**config.mk**
```make
export PLATFORM = ihp-sg13g2
export DESIGN_NAME = sd_spi_card_model_crc16
export DESIGN_NICKNAME = d
export VERILOG_FILES = /design/src/rtl/sd_spi_card_model_pkg.sv /design/src/rtl/sd_spi_card_model_crc16.sv
export SDC_FILE = /design/constraint.sdc
export NUM_CORES = 1
export LEC_CHECK = 0
export ABC_AREA = 1
export ABC_CLOCK_PERIOD_IN_PS = 1800
export BUFFER_PORTS_ARGS = -buffer_cell sg13g2_buf_2
export CORE_AREA = 18 18 81 84
export CTS_CLUSTER_DIAMETER = 120
export DETAILED_ROUTE_END_ITERATION = 10
export DIE_AREA = 0 0 99 102
export PLACE_DENSITY = 0.73
export SYNTH_ARGS = -nofsm -noshare
export SYNTH_HDL_FRONTEND = slang
export SYNTH_SLANG_ARGS = --single-unit
export TNS_END_PERCENT = 5
```
**constraint.sdc**
```tcl
create_clock -name clock -period 1.8 [get_ports clock]
set_input_delay 0.18 -clock clock [delete_from_list [all_inputs] [get_ports clock]]
set_output_delay 0.18 -clock clock [all_outputs]
set_load 0.01 [all_outputs]
```
**src/rtl/sd_spi_card_model_pkg.sv**
```systemverilog
// SD SPI card model: shared command indices, R1 bits, tokens, CRC helpers.
// Also used by the host controller side of the link.
package sd_spi_card_model_pkg;

  localparam logic [5:0] CMD_GO_IDLE   = 6'd0;
  localparam logic [5:0] CMD_SEND_OP   = 6'd1;
  localparam logic [5:0] CMD_SEND_IF   = 6'd8;
  localparam logic [5:0] CMD_RD_SINGLE = 6'd17;
  localparam logic [5:0] ACMD_SEND_OP  = 6'd41;
  localparam logic [5:0] CMD_APP       = 6'd55;

  localparam logic [7:0] R1_IDLE    = 8'h01;
  localparam logic [7:0] R1_ILLEGAL = 8'h04;
  localparam logic [7:0] R1_CRC     = 8'h08;

  localparam logic [7:0] TOKEN_START = 8'hFE;
  localparam logic [6:0] CRC7_POLY   = 7'h09;
  localparam logic [15:0] CRC16_POLY = 16'h1021;

  typedef enum logic [1:0] {
    CARD_PWR,
    CARD_IDLE,
    CARD_READY
  } card_st_e;

  typedef enum logic [2:0] {
    ST_RX,
    ST_NCR,
    ST_R1,
    ST_R7,
    ST_GAP,
    ST_TOKEN,
    ST_DATA,
    ST_CRC
  } proto_st_e;

  function automatic logic [6:0] crc7_byte(
    input logic [6:0] c,
    input logic [7:0] b
  );
    logic [6:0] r;
    logic fb;
    r = c;
    for (int i = 7; i >= 0; i--) begin
      fb = b[i] ^ r[6];
      r = {r[5:0], 1'b0} ^ (fb ? CRC7_POLY : 7'h00);
    end
    return r;
  endfunction

  function automatic logic [15:0] crc16_byte(
    input logic [15:0] c,
    input logic [7:0] b
  );
    logic [15:0] r;
    logic fb;
    r = c;
    for (int i = 7; i >= 0; i--) begin
      fb = b[i] ^ r[15];
      r = {r[14:0], 1'b0} ^ (fb ? CRC16_POLY : 16'h0000);
    end
    return r;
  endfunction

endpackage

```
**src/rtl/sd_spi_card_model_crc16.sv**
```systemverilog
// Byte-wise CRC16-CCITT accumulator for the read data block.
// Cleared at the start token, advanced once per sent data byte.
module sd_spi_card_model_crc16
  import sd_spi_card_model_pkg::*;
(
  input  logic        clock,
  input  logic        reset,
  input  logic        clr,
  input  logic        en,
  input  logic [7:0]  din,
  output logic [15:0] crc
);

  logic [15:0] crc_q, crc_d;

  always_comb begin
    crc_d = crc_q;
    if (clr) crc_d = 16'h0000;
    else if (en) crc_d = crc16_byte(crc_q, din);
  end

  always_ff @(posedge clock) begin
    if (reset) crc_q <= 16'h0000;
    else crc_q <= crc_d;
  end

  assign crc = crc_q;

endmodule

```
After elaboration in Yosys (flattened, before gate mapping). Cells that the tools add are included.

Bits in registers: 16. Input port bits: 12. Word-level logic and storage cells: 26.

Multiplexer cells: 8. Bitwise operators: 16. Reduce and logical (&&, ||, !) cells: 1.

Operators with widths (number): bitwise XOR 16 x 13 -> 16 bit (8); two-way mux 13 bit (8); bitwise XOR 1 bit (8); OR reduction 2 bit (1).

Logic depth before layout (Yosys ltp). Gate-level depths: netlist of run 1.

Depth after elaboration: 24. Depth in mapped cells: 7. Mapped depth without buffers: 7.

Worst setup path before layout of run 1. OpenSTA, ideal clock, no wires.

Kind: reg2reg. From: register crc_q[15] (netlist: crc[15]). To: register crc_q[15] (netlist: crc[15]). Data arrival time: 0.789 ns. Setup slack: 0.890 ns. Cell stages (with the launch flop): 8. Clock period less this slack: 0.910 ns. Path through: dfrbpq_1 xnor2_1 inv_1 nand2_2 and2_2 nor2_2 nor2_2 nor2_2.

Longest elaborated chain between the ends: 12.

Ends and longest elaborated chain: start, declared (RTL line sd_spi_card_model_crc16.sv:14) `logic [15:0] crc_q, crc_d;`; start signal, assigned (RTL line sd_spi_card_model_crc16.sv:24) `else crc_q <= crc_d;`; bitwise XOR 1 bit (RTL line sd_spi_card_model_pkg.sv:59) `fb = b[i] ^ r[15];`; two-way mux 13 bit (RTL line sd_spi_card_model_pkg.sv:60) `r = {r[14:0], 1'b0} ^ (fb ? CRC16_POLY : 16'h0000);`; bitwise XOR 16 x 13 -> 16 bit (4 in a row) (RTL line sd_spi_card_model_pkg.sv:60); bitwise XOR 1 bit (RTL line sd_spi_card_model_pkg.sv:59); two-way mux 13 bit (RTL line sd_spi_card_model_pkg.sv:60); bitwise XOR 16 x 13 -> 16 bit (4 in a row) (RTL line sd_spi_card_model_pkg.sv:60).

No other way between the ends. A chain may end at the register's enable or synchronous reset.

Worst setup path in the final report of run 1.
From: register crc_q[15] (netlist: crc[15]). To: register crc_q[8] (netlist: crc[8]).

Same word-level chain as after synthesis.

==> metrics, run 1 <==
status=finished, final reports clean; Post-Place Worst Slack=0.743 ns; worst-margin pin slew=between 0.3 and 0.4 ns; Total Power=0.789 mW; Initial Util=46.5%; Core Util, Final=56.4%; post-synthesis sequential area ratio=42.0%; Comb power frac=17.7%; Max Fclk=roughly 930 MHz; I/O Buffers=27; I/O pin count=28; Internal Pwr Total=0.612 mW; HPWL after DPL=3080 um; root buf cell=buf_2; Slew HR=87.4%; final slew viol count=0; die footprint=10100 um2; CTS tree=built; power per cell area=349 nW/um2; Core Rows=17; Final Net Count=196; Final Setup Violations=0; DRC=0; Net Sw Frac=22.3%; clk slew on worst S/H paths=0.05 ns; GRT Util Overall=5.60%; final period utilization=about 60%; post-route setup slack=0.723 ns; # resized after CTS=0; max FFs per register=16; total gr overflow=0; LEAKAGE=117 nW; max-fanout violation count=0; final WL=3720 um; sequential power share=roughly 65%; Yosys cell types=17; Worst VDD drop=0.00269 V; Max-cap violations=0; clk sink count=16; vias in the first global route=931; final hold slack=0.173 ns; CP required=1.87 ns; worst setup path class=register to register; Final min period=between 1 and 1.5 ns; first-pass GRT wire length=6080 um; hold_buf cts=0; Final Hold Viols=0; Startpoint Class=register; H-tree depth=2; area grow syn2layout=21.3%; ratio of cells with drive above 1 in the final layout=between 20% and 30%; synthesized cell area=1870 um2; Die Ht=102 um; Tapcell Cnt=0; Critical Path AT=1.15 ns; Routed WL per cell=~20 um; DR pass1 iterations=4; Ys Warns=1; initial antenna violation count=0; DR WL Metal4=197 um; clock buffer count from CTS=5; Ant. Diodes=0; switching power=0.176 mW; vias=969; share of total power in the clock network=between 10% and 20%; TNS Setup=0 ns; synthesized area per cell=between 10 and 15 um2; worst skew pair latency=0.19 ns; Placeable Area=4010 um2; Longest Clk Path Bufs=2; DRT Metal2 WL=~2200 um; initial DRC count=106; Mapped Cells=133; Worst Skew=0.00815 ns; critical path peak fanout=6; routed vias/inst=about 5.3; worst hold path class=input port to register; Post-CTS Setup Bufs=0; Critical Path Sink Type=register; total length of routed Metal3 wires=~1300 um; unrepaired setup endpoints after global routing=no; Post-DRT Antenna Nets=0; largest net degree at the start of global routing=9; synthesized flop and latch total=16; gpl congestion=0.478; Die X=slightly below 100 um
[metrics by stage]
stage               cell area, um2  cells
floorplan                     1970    148
global placement              2220    177
detailed placement            2220    177
CTS                           2260    182
global route                  2260    182
finish                        2260    182
[worst max-delay path: stages, from the launching register on]
cell and delay (ns):
dfrbpq_1 0.25, xnor2_1 0.30, nand2_2 0.13, and2_2 0.14
nor2_2 0.06, nor2_2 0.05, nor2_2 0.05
[path summary, 6_finish.rpt]
| check | start | endpoint | slack (ns) | cells after the start |
|---|---|---|---|---|
| setup / recovery | crc[15] | crc[8] | 0.72 | 6 |
| hold / removal | en | crc[9] | 0.17 | 2 |
| hold reg to reg | crc[0] | crc[0] | 0.35 | 2 |
| setup reg to reg | crc[15] | crc[8] | 0.72 | 6 |
[cell type report]
cell class | count | area (um2)
clock buffer | 5 | 45.4
fill | 241 | 1750
sequential | 16 | 784
inverter | 10 | 54.4
multi-input combinational | 102 | 974
timing repair buffer | 33 | 288
tie | 16 | 116
[per-layer routing]
layer	track usage, %	share of wire [%]	vias up
Metal2	15.6	59	416
Metal5	0	0	-
Metal1	-	-	519
Metal4	0	5.3	0
Metal3	7.62	35	34
[cells by family (layout without fill, tap and decap cells)]
logic type	after synthesis	after routing	synth area share, %
compound gates	22	22	10.7
other cells	1	16	0.389
xor+xnor	18	18	14.0
flops	16	16	42.0
buf+inv	14	48	5.35
simple gates	62	62	27.5
[Yosys cell counts (all sizes together)]
library cell	n	area, um2
a21oi	6	54.4
and2	3	29.0
buf	4	45.4
dfrbpq	16	784
inv	10	54.4
nand2	22	174
nand2b	1	9.07
nand3	8	72.6
nor2	28	229
o21ai	16	145
tiehi	1	7.26
xnor2	10	145
xor2	8	116
[power by group through the flow]
stage               combinational (mW)  clock, mW  sequential, mW
floorplan                       0.0922          0           0.520
global placement                 0.132          0           0.518
detailed placement               0.139          0           0.519
CTS                              0.139      0.143           0.511
global route                     0.156      0.163           0.512
finish                           0.140      0.138           0.512
[cells in the final DEF, fill, tap and decap left out, drive strengths merged]
master,n
buf,38
nor2,28
nand2,22
o21ai,16
dfrbpq,16
tiehi,16
xnor2,10
inv,10
xor2,8
nand3,8
a21oi,6
and2,3
nand2b,1
Note: power is estimated with default switching activity, not from simulation.
==> run 2: changes to the inputs <==
--- a/config.mk
+++ b/config.mk
@@ -5,14 +5,13 @@
 export SDC_FILE = /design/constraint.sdc
 export NUM_CORES = 1
 export LEC_CHECK = 0
-export ABC_AREA = 1
-export ABC_CLOCK_PERIOD_IN_PS = 1800
+export ABC_AREA = 0
+export ABC_CLOCK_PERIOD_IN_PS = 1100
 export BUFFER_PORTS_ARGS = -buffer_cell sg13g2_buf_2
 export CORE_AREA = 18 18 81 84
 export CTS_CLUSTER_DIAMETER = 120
 export DETAILED_ROUTE_END_ITERATION = 10
 export DIE_AREA = 0 0 99 102
-export PLACE_DENSITY = 0.73
 export SYNTH_ARGS = -nofsm -noshare
 export SYNTH_HDL_FRONTEND = slang
 export SYNTH_SLANG_ARGS = --single-unit
==> constraint.sdc (replaced) <==
create_clock -name clock -period 1.1 [get_ports clock]
set_input_delay 0.11 -clock clock [delete_from_list [all_inputs] [get_ports clock]]
set_output_delay 0.11 -clock clock [all_outputs]
set_load 0.01 [all_outputs]
==> metrics, run 2 <==
ranking of synthesized cells by area=dfrbpq_1, xnor2_1, xor2_1; final period utilization=87.4%; synthesized cell area=1560 um2; largest net degree at the start of global routing=9; DR pass1 iterations=4; # resized after CTS=0; DRC=0; worst-margin pin slew=0.208 ns; top cells by count, synth=dfrbpq_1, xnor2_1, a21oi_1; final slew viol count=0; LEAKAGE=133 nW; clk slew on worst S/H paths=0.05 ns; Final Net Count=153; Slew HR=91.7%; Critical Path AT=between 1 and 1.5 ns; vias in the first global route=between 700 and 800; clock buffer count from CTS=5; unrepaired setup endpoints after global routing=no; gpl congestion=0.473; critical path peak fanout=3; Initial Util=39.0%; Longest Clk Path Bufs=2; most frequent cells in the layout=buf_2, xnor2_1, dfrbpq_1, tiehi, a21oi_1; synthesized area per cell=~18 um2; synthesized flop and latch total=16; HPWL after DPL=around 2400 um; max-fanout violation count=0; Die X=between 90 and 100 um; I/O pin count=28; hold_buf cts=0; CP required=between 1 and 1.5 ns; Die Ht=102 um; Final min period=between 0.9 and 1 ns; Post-DRT Antenna Nets=0; first-pass GRT wire length=4620 um; worst hold path class=input port to register; worst setup path class=register to register; vias=677; routed vias/inst=4.87; TNS Setup=0 ns; cell taking the most area after synthesis=dfrbpq_1; Tapcell Cnt=0; status=finished, final reports clean; Final Hold Viols=0; Worst VDD drop=0.00834 V; Total Power=1.28 mW; final WL=roughly 2900 um; total gr overflow=0; initial DRC count=between 40 and 50; max FFs per register=16; Post-CTS Setup Bufs=0; Mapped Cells=88; initial antenna violation count=0; Core Util, Final=49.7%; Worst Skew=0.00353 ns; Placeable Area=4010 um2; power per cell area=642 nW/um2; Startpoint Class=register; Final Setup Violations=0; worst skew pair latency=0.18 ns; most common cell after layout, fill and taps aside=buf_2; Max-cap violations=0; post-synthesis sequential area ratio=50.2%; ratio of cells with drive above 1 in the final layout=about 24%; area grow syn2layout=27.5%; Core Rows=17; CTS tree=built; top_reg_cell synth=dfrbpq_1; GRT Util Overall=4.33%; I/O Buffers=27; root buf cell=buf_2; Critical Path Sink Type=register; Ys Warns=1; Max Fclk=1040 MHz; Routed WL per cell=20.7 um; H-tree depth=2; clk sink count=16; Yosys cell types=13; die footprint=10100 um2; Ant. Diodes=0; Synth top area share=50.2%
[run 2: changes by cell type after synthesis, moves of 6 or more]
| cell | change |
|---|---|
| xnor2_1 | +6 |
| nand3_1 | -8 |
| nor2_2 | -6 |
| nand2_1 | -17 |
| nor2b_1 | +8 |
| nor2_1 | -13 |
| inv_1 | -10 |
| o21ai_1 | -8 |
[run 2: final cells by class]
class / count / area (um2)
clock buffers: 5 / 45.4
flip-flops and latches: 16 / 784
tie cells: 16 / 116
fillers: 245 / 2020
multi-input cells: 67 / 742
repair buffers: 35 / 305
[run 2: kinds of logic (layout without fill, tap and decap cells)]
family / count (synthesis) / after routing / share of synthesized area (%)
other: 1 / 16 / 0.465
buffers and inverters: 4 / 40 / 1.86
AOI/OAI and AO/OA: 19 / 19 / 11.0
DFF: 16 / 16 / 50.2
xor gates and xnor gates: 24 / 24 / 22.3
and+or+nand+nor: 24 / 24 / 14.2
[run 2: metal layers]
layer	global-route usage, %	up-vias	wire (um)
Metal3	6.50	5	1190
Metal4	0	0	29
Metal2	11.3	284	1650
Metal5	0	-	0
Metal1	-	388	-
[run 2: where the power goes]
| group | total (mW) | internal (mW) | switching, mW |
|---|---|---|---|
| Combinational | 0.222 | 0.109 | 0.112 |
| Sequential | 0.843 | 0.826 | 0.0168 |
| Clock | 0.215 | 0.0898 | 0.125 |
[run 2: stage by stage]
step / setup WS (ns) / hold slack [ns] / cells / area, um2
2_1_floorplan: 0.210 / 0.255 / 103 / 1670
3_3_place_gp: 0.114 / 0.304 / 133 / 1940
3_5_place_dp: 0.0952 / 0.310 / 133 / 1940
4_1_cts: 0.0797 / 0.151 / 138 / 1980
5_1_grt: 0.0426 / 0.157 / 139 / 1990
6_report: 0.139 / 0.154 / 139 / 1990
[run 2: worst max-delay path, cell delays in order (launching register included)]
cell	delay, ns
dfrbpq_1	0.21
xor2_1	0.22
xnor2_1	0.14
buf_2	0.12
xnor2_1	0.07
o21ai_1	0.08
[run 2: final timing paths]
kind,depth (start not counted),from,endpoint,slack [ns]
min,3,en,crc[9],0.15
max reg2reg,5,crc[13],crc[13],0.14
min reg2reg,2,crc[13],crc[13],0.32
max,5,crc[13],crc[13],0.14
==> run 3: changes to the inputs <==
--- a/config.mk
+++ b/config.mk
@@ -6,7 +6,7 @@
 export NUM_CORES = 1
 export LEC_CHECK = 0
 export ABC_AREA = 0
-export ABC_CLOCK_PERIOD_IN_PS = 1100
+export ABC_CLOCK_PERIOD_IN_PS = 900
 export BUFFER_PORTS_ARGS = -buffer_cell sg13g2_buf_2
 export CORE_AREA = 18 18 81 84
 export CTS_CLUSTER_DIAMETER = 120
==> constraint.sdc (replaced) <==
create_clock -name clock -period 0.9 [get_ports clock]
set_input_delay 0.09 -clock clock [delete_from_list [all_inputs] [get_ports clock]]
set_output_delay 0.09 -clock clock [all_outputs]
set_load 0.01 [all_outputs]
==> metrics, run 3 (synthesis gave the netlist of run 2 again) <==
status=finished, violations left; failing checks=negative setup slack; Final min period=0.905 ns; final period utilization=101%; reg2reg start=crc[15]; Final Net Count=161; Critical Path Sink Type=register; Worst VDD drop=0.00362 V; Placement Cell Area=a little under 2000 um2; I/O pin count=28; Ant. Diodes=0; Comb power frac=18.2%; max FFs per register=16; Final Hold Viols=0; worst skew pair latency=0.19 ns; power per cell area=772 nW/um2; LEAKAGE=128 nW; Internal Pwr Total=around 1.3 mW; most frequent cells in the layout=buf_2, xnor2_1, tiehi, dfrbpq_1, buf_1; worst hold path class=input port to register; final WL=3110 um; CTS tree=built; design area=2060 um2; initial DRC count=50; HPWL after DPL=roughly 2400 um; final hold slack=0.0991 ns; Longest Clk Path Bufs=2; Metal4 GRT Util=0%; die footprint=10100 um2; sequential power share=64.6%; area grow syn2layout=32.1%; largest net degree at the start of global routing=9; Core Rows=17; DR pass1 iterations=4; CP required=between 0.9 and 1 ns; Initial Util=39.0%; TNS Setup=-0.00935 ns; most common cell after layout, fill and taps aside=buf_2; clk sink count=16; unrepaired setup endpoints after global routing=yes; H-tree depth=2; post-route setup slack=-0.00536 ns; biggest cell delay along the critical path=0.20 ns; Metal2 usage=between 10% and 20%; clock buffer count from CTS=5; ratio of cells with drive above 1 in the final layout=between 20% and 30%; Die Ht=102 um; number of buffers and inverters on the critical path=1; clk slew on worst S/H paths=0.05 ns; max-fanout violation count=0; Total Power=between 1.5 and 2 mW; initial antenna violation count=0; total gr overflow=0; CP startpoint=crc[15]; Slowest cell on crit path=dfrbpq_2; Max Fclk=1100 MHz; Post-DRT Antenna Nets=0; GRT Util Overall=4.67%; Routed WL per cell=roughly 21 um; Worst Skew=0.00107 ns; critical path peak fanout=3; routed vias/inst=a little under 5; Post-Place Worst Slack=-0.0460 ns; worst-margin pin slew=approximately 0.20 ns; Tapcell Cnt=0; Final Non-Filler Cells=147; Top Family by Delay on Critical Path=XOR/XNOR gates; crit path cell chain=xor2_1 -> xnor2_1 -> buf_2 -> xnor2_1 -> o21ai_1; Max-cap violations=0; dpl cells=139; gpl congestion=0.487; root buf cell=buf_2; final slew viol count=0; Die X=99 um; switching power=0.326 mW; Crit path top cell by count=xnor2_1; Core Util, Final=51.4%; Net Sw Frac=20.5%; I/O Buffers=27; Metal3 Track Usage GR=6.84%; Slew HR=between 90% and 100%; hold path start=en; hold_buf cts=0; vias=731; Most Crowded Layer GR=Metal2; vias in the first global route=752; Placeable Area=4010 um2; first-pass GRT wire length=4840 um; Critical Path AT=0.96 ns; Final Setup Violations=2; worst setup path class=register to register; share of total power in the clock network=17.2%; DRC=0; Startpoint Class=register
run 3: worst reg2reg max path: cells and delay by family (launching register included):
family / cells / stage delay [ns]
AOI/OAI and AO/OA: 1 / 0.08
xor gates and xnor gates: 3 / 0.38
buffers and inverters: 1 / 0.12
DFF: 1 / 0.20
run 3: repair_timing:
action,in CTS,in global routing
setup buffers,3,0
gates resized for setup,1,4
endpoints found under the setup margin,4,15
pin swaps,3,8
run 3: final cells by class:
class / count / area [um2]
Clock buffer: 5 / 45.4
Timing Repair Buffer: 43 / 367
Multi-Input combinational cell: 67 / 748
Fill cell: 247 / 1950
Sequential cell: 16 / 787
Tie cell: 16 / 116
run 3: final timing paths:
check	to	slack, ns	cells after the start
worst min-delay path	crc[6]	0.1	2
worst max register to register	crc[15]	-0.005	5
worst min register to register	crc[8]	0.33	2
worst max-delay path	crc[15]	-0.005	5
run 3: power groups by stage:
stage | registers [mW] | clock network, mW | logic (mW)
after floorplan | 1.05 | 0 | 0.172
after global placement | 1.04 | 0 | 0.270
after CTS | 1.03 | 0.282 | 0.286
after global routing | 1.03 | 0.312 | 0.321
final | 1.03 | 0.273 | 0.290
after detailed placement | 1.04 | 0 | 0.273
run 3: metal layers:
| layer | up-vias | wire length (um) |
|---|---|---|
| Metal3 | 4 | 1260 |
| Metal1 | 403 | - |
| Metal2 | 324 | 1840 |
| Metal4 | 0 | 13 |
| Metal5 | - | 0 |
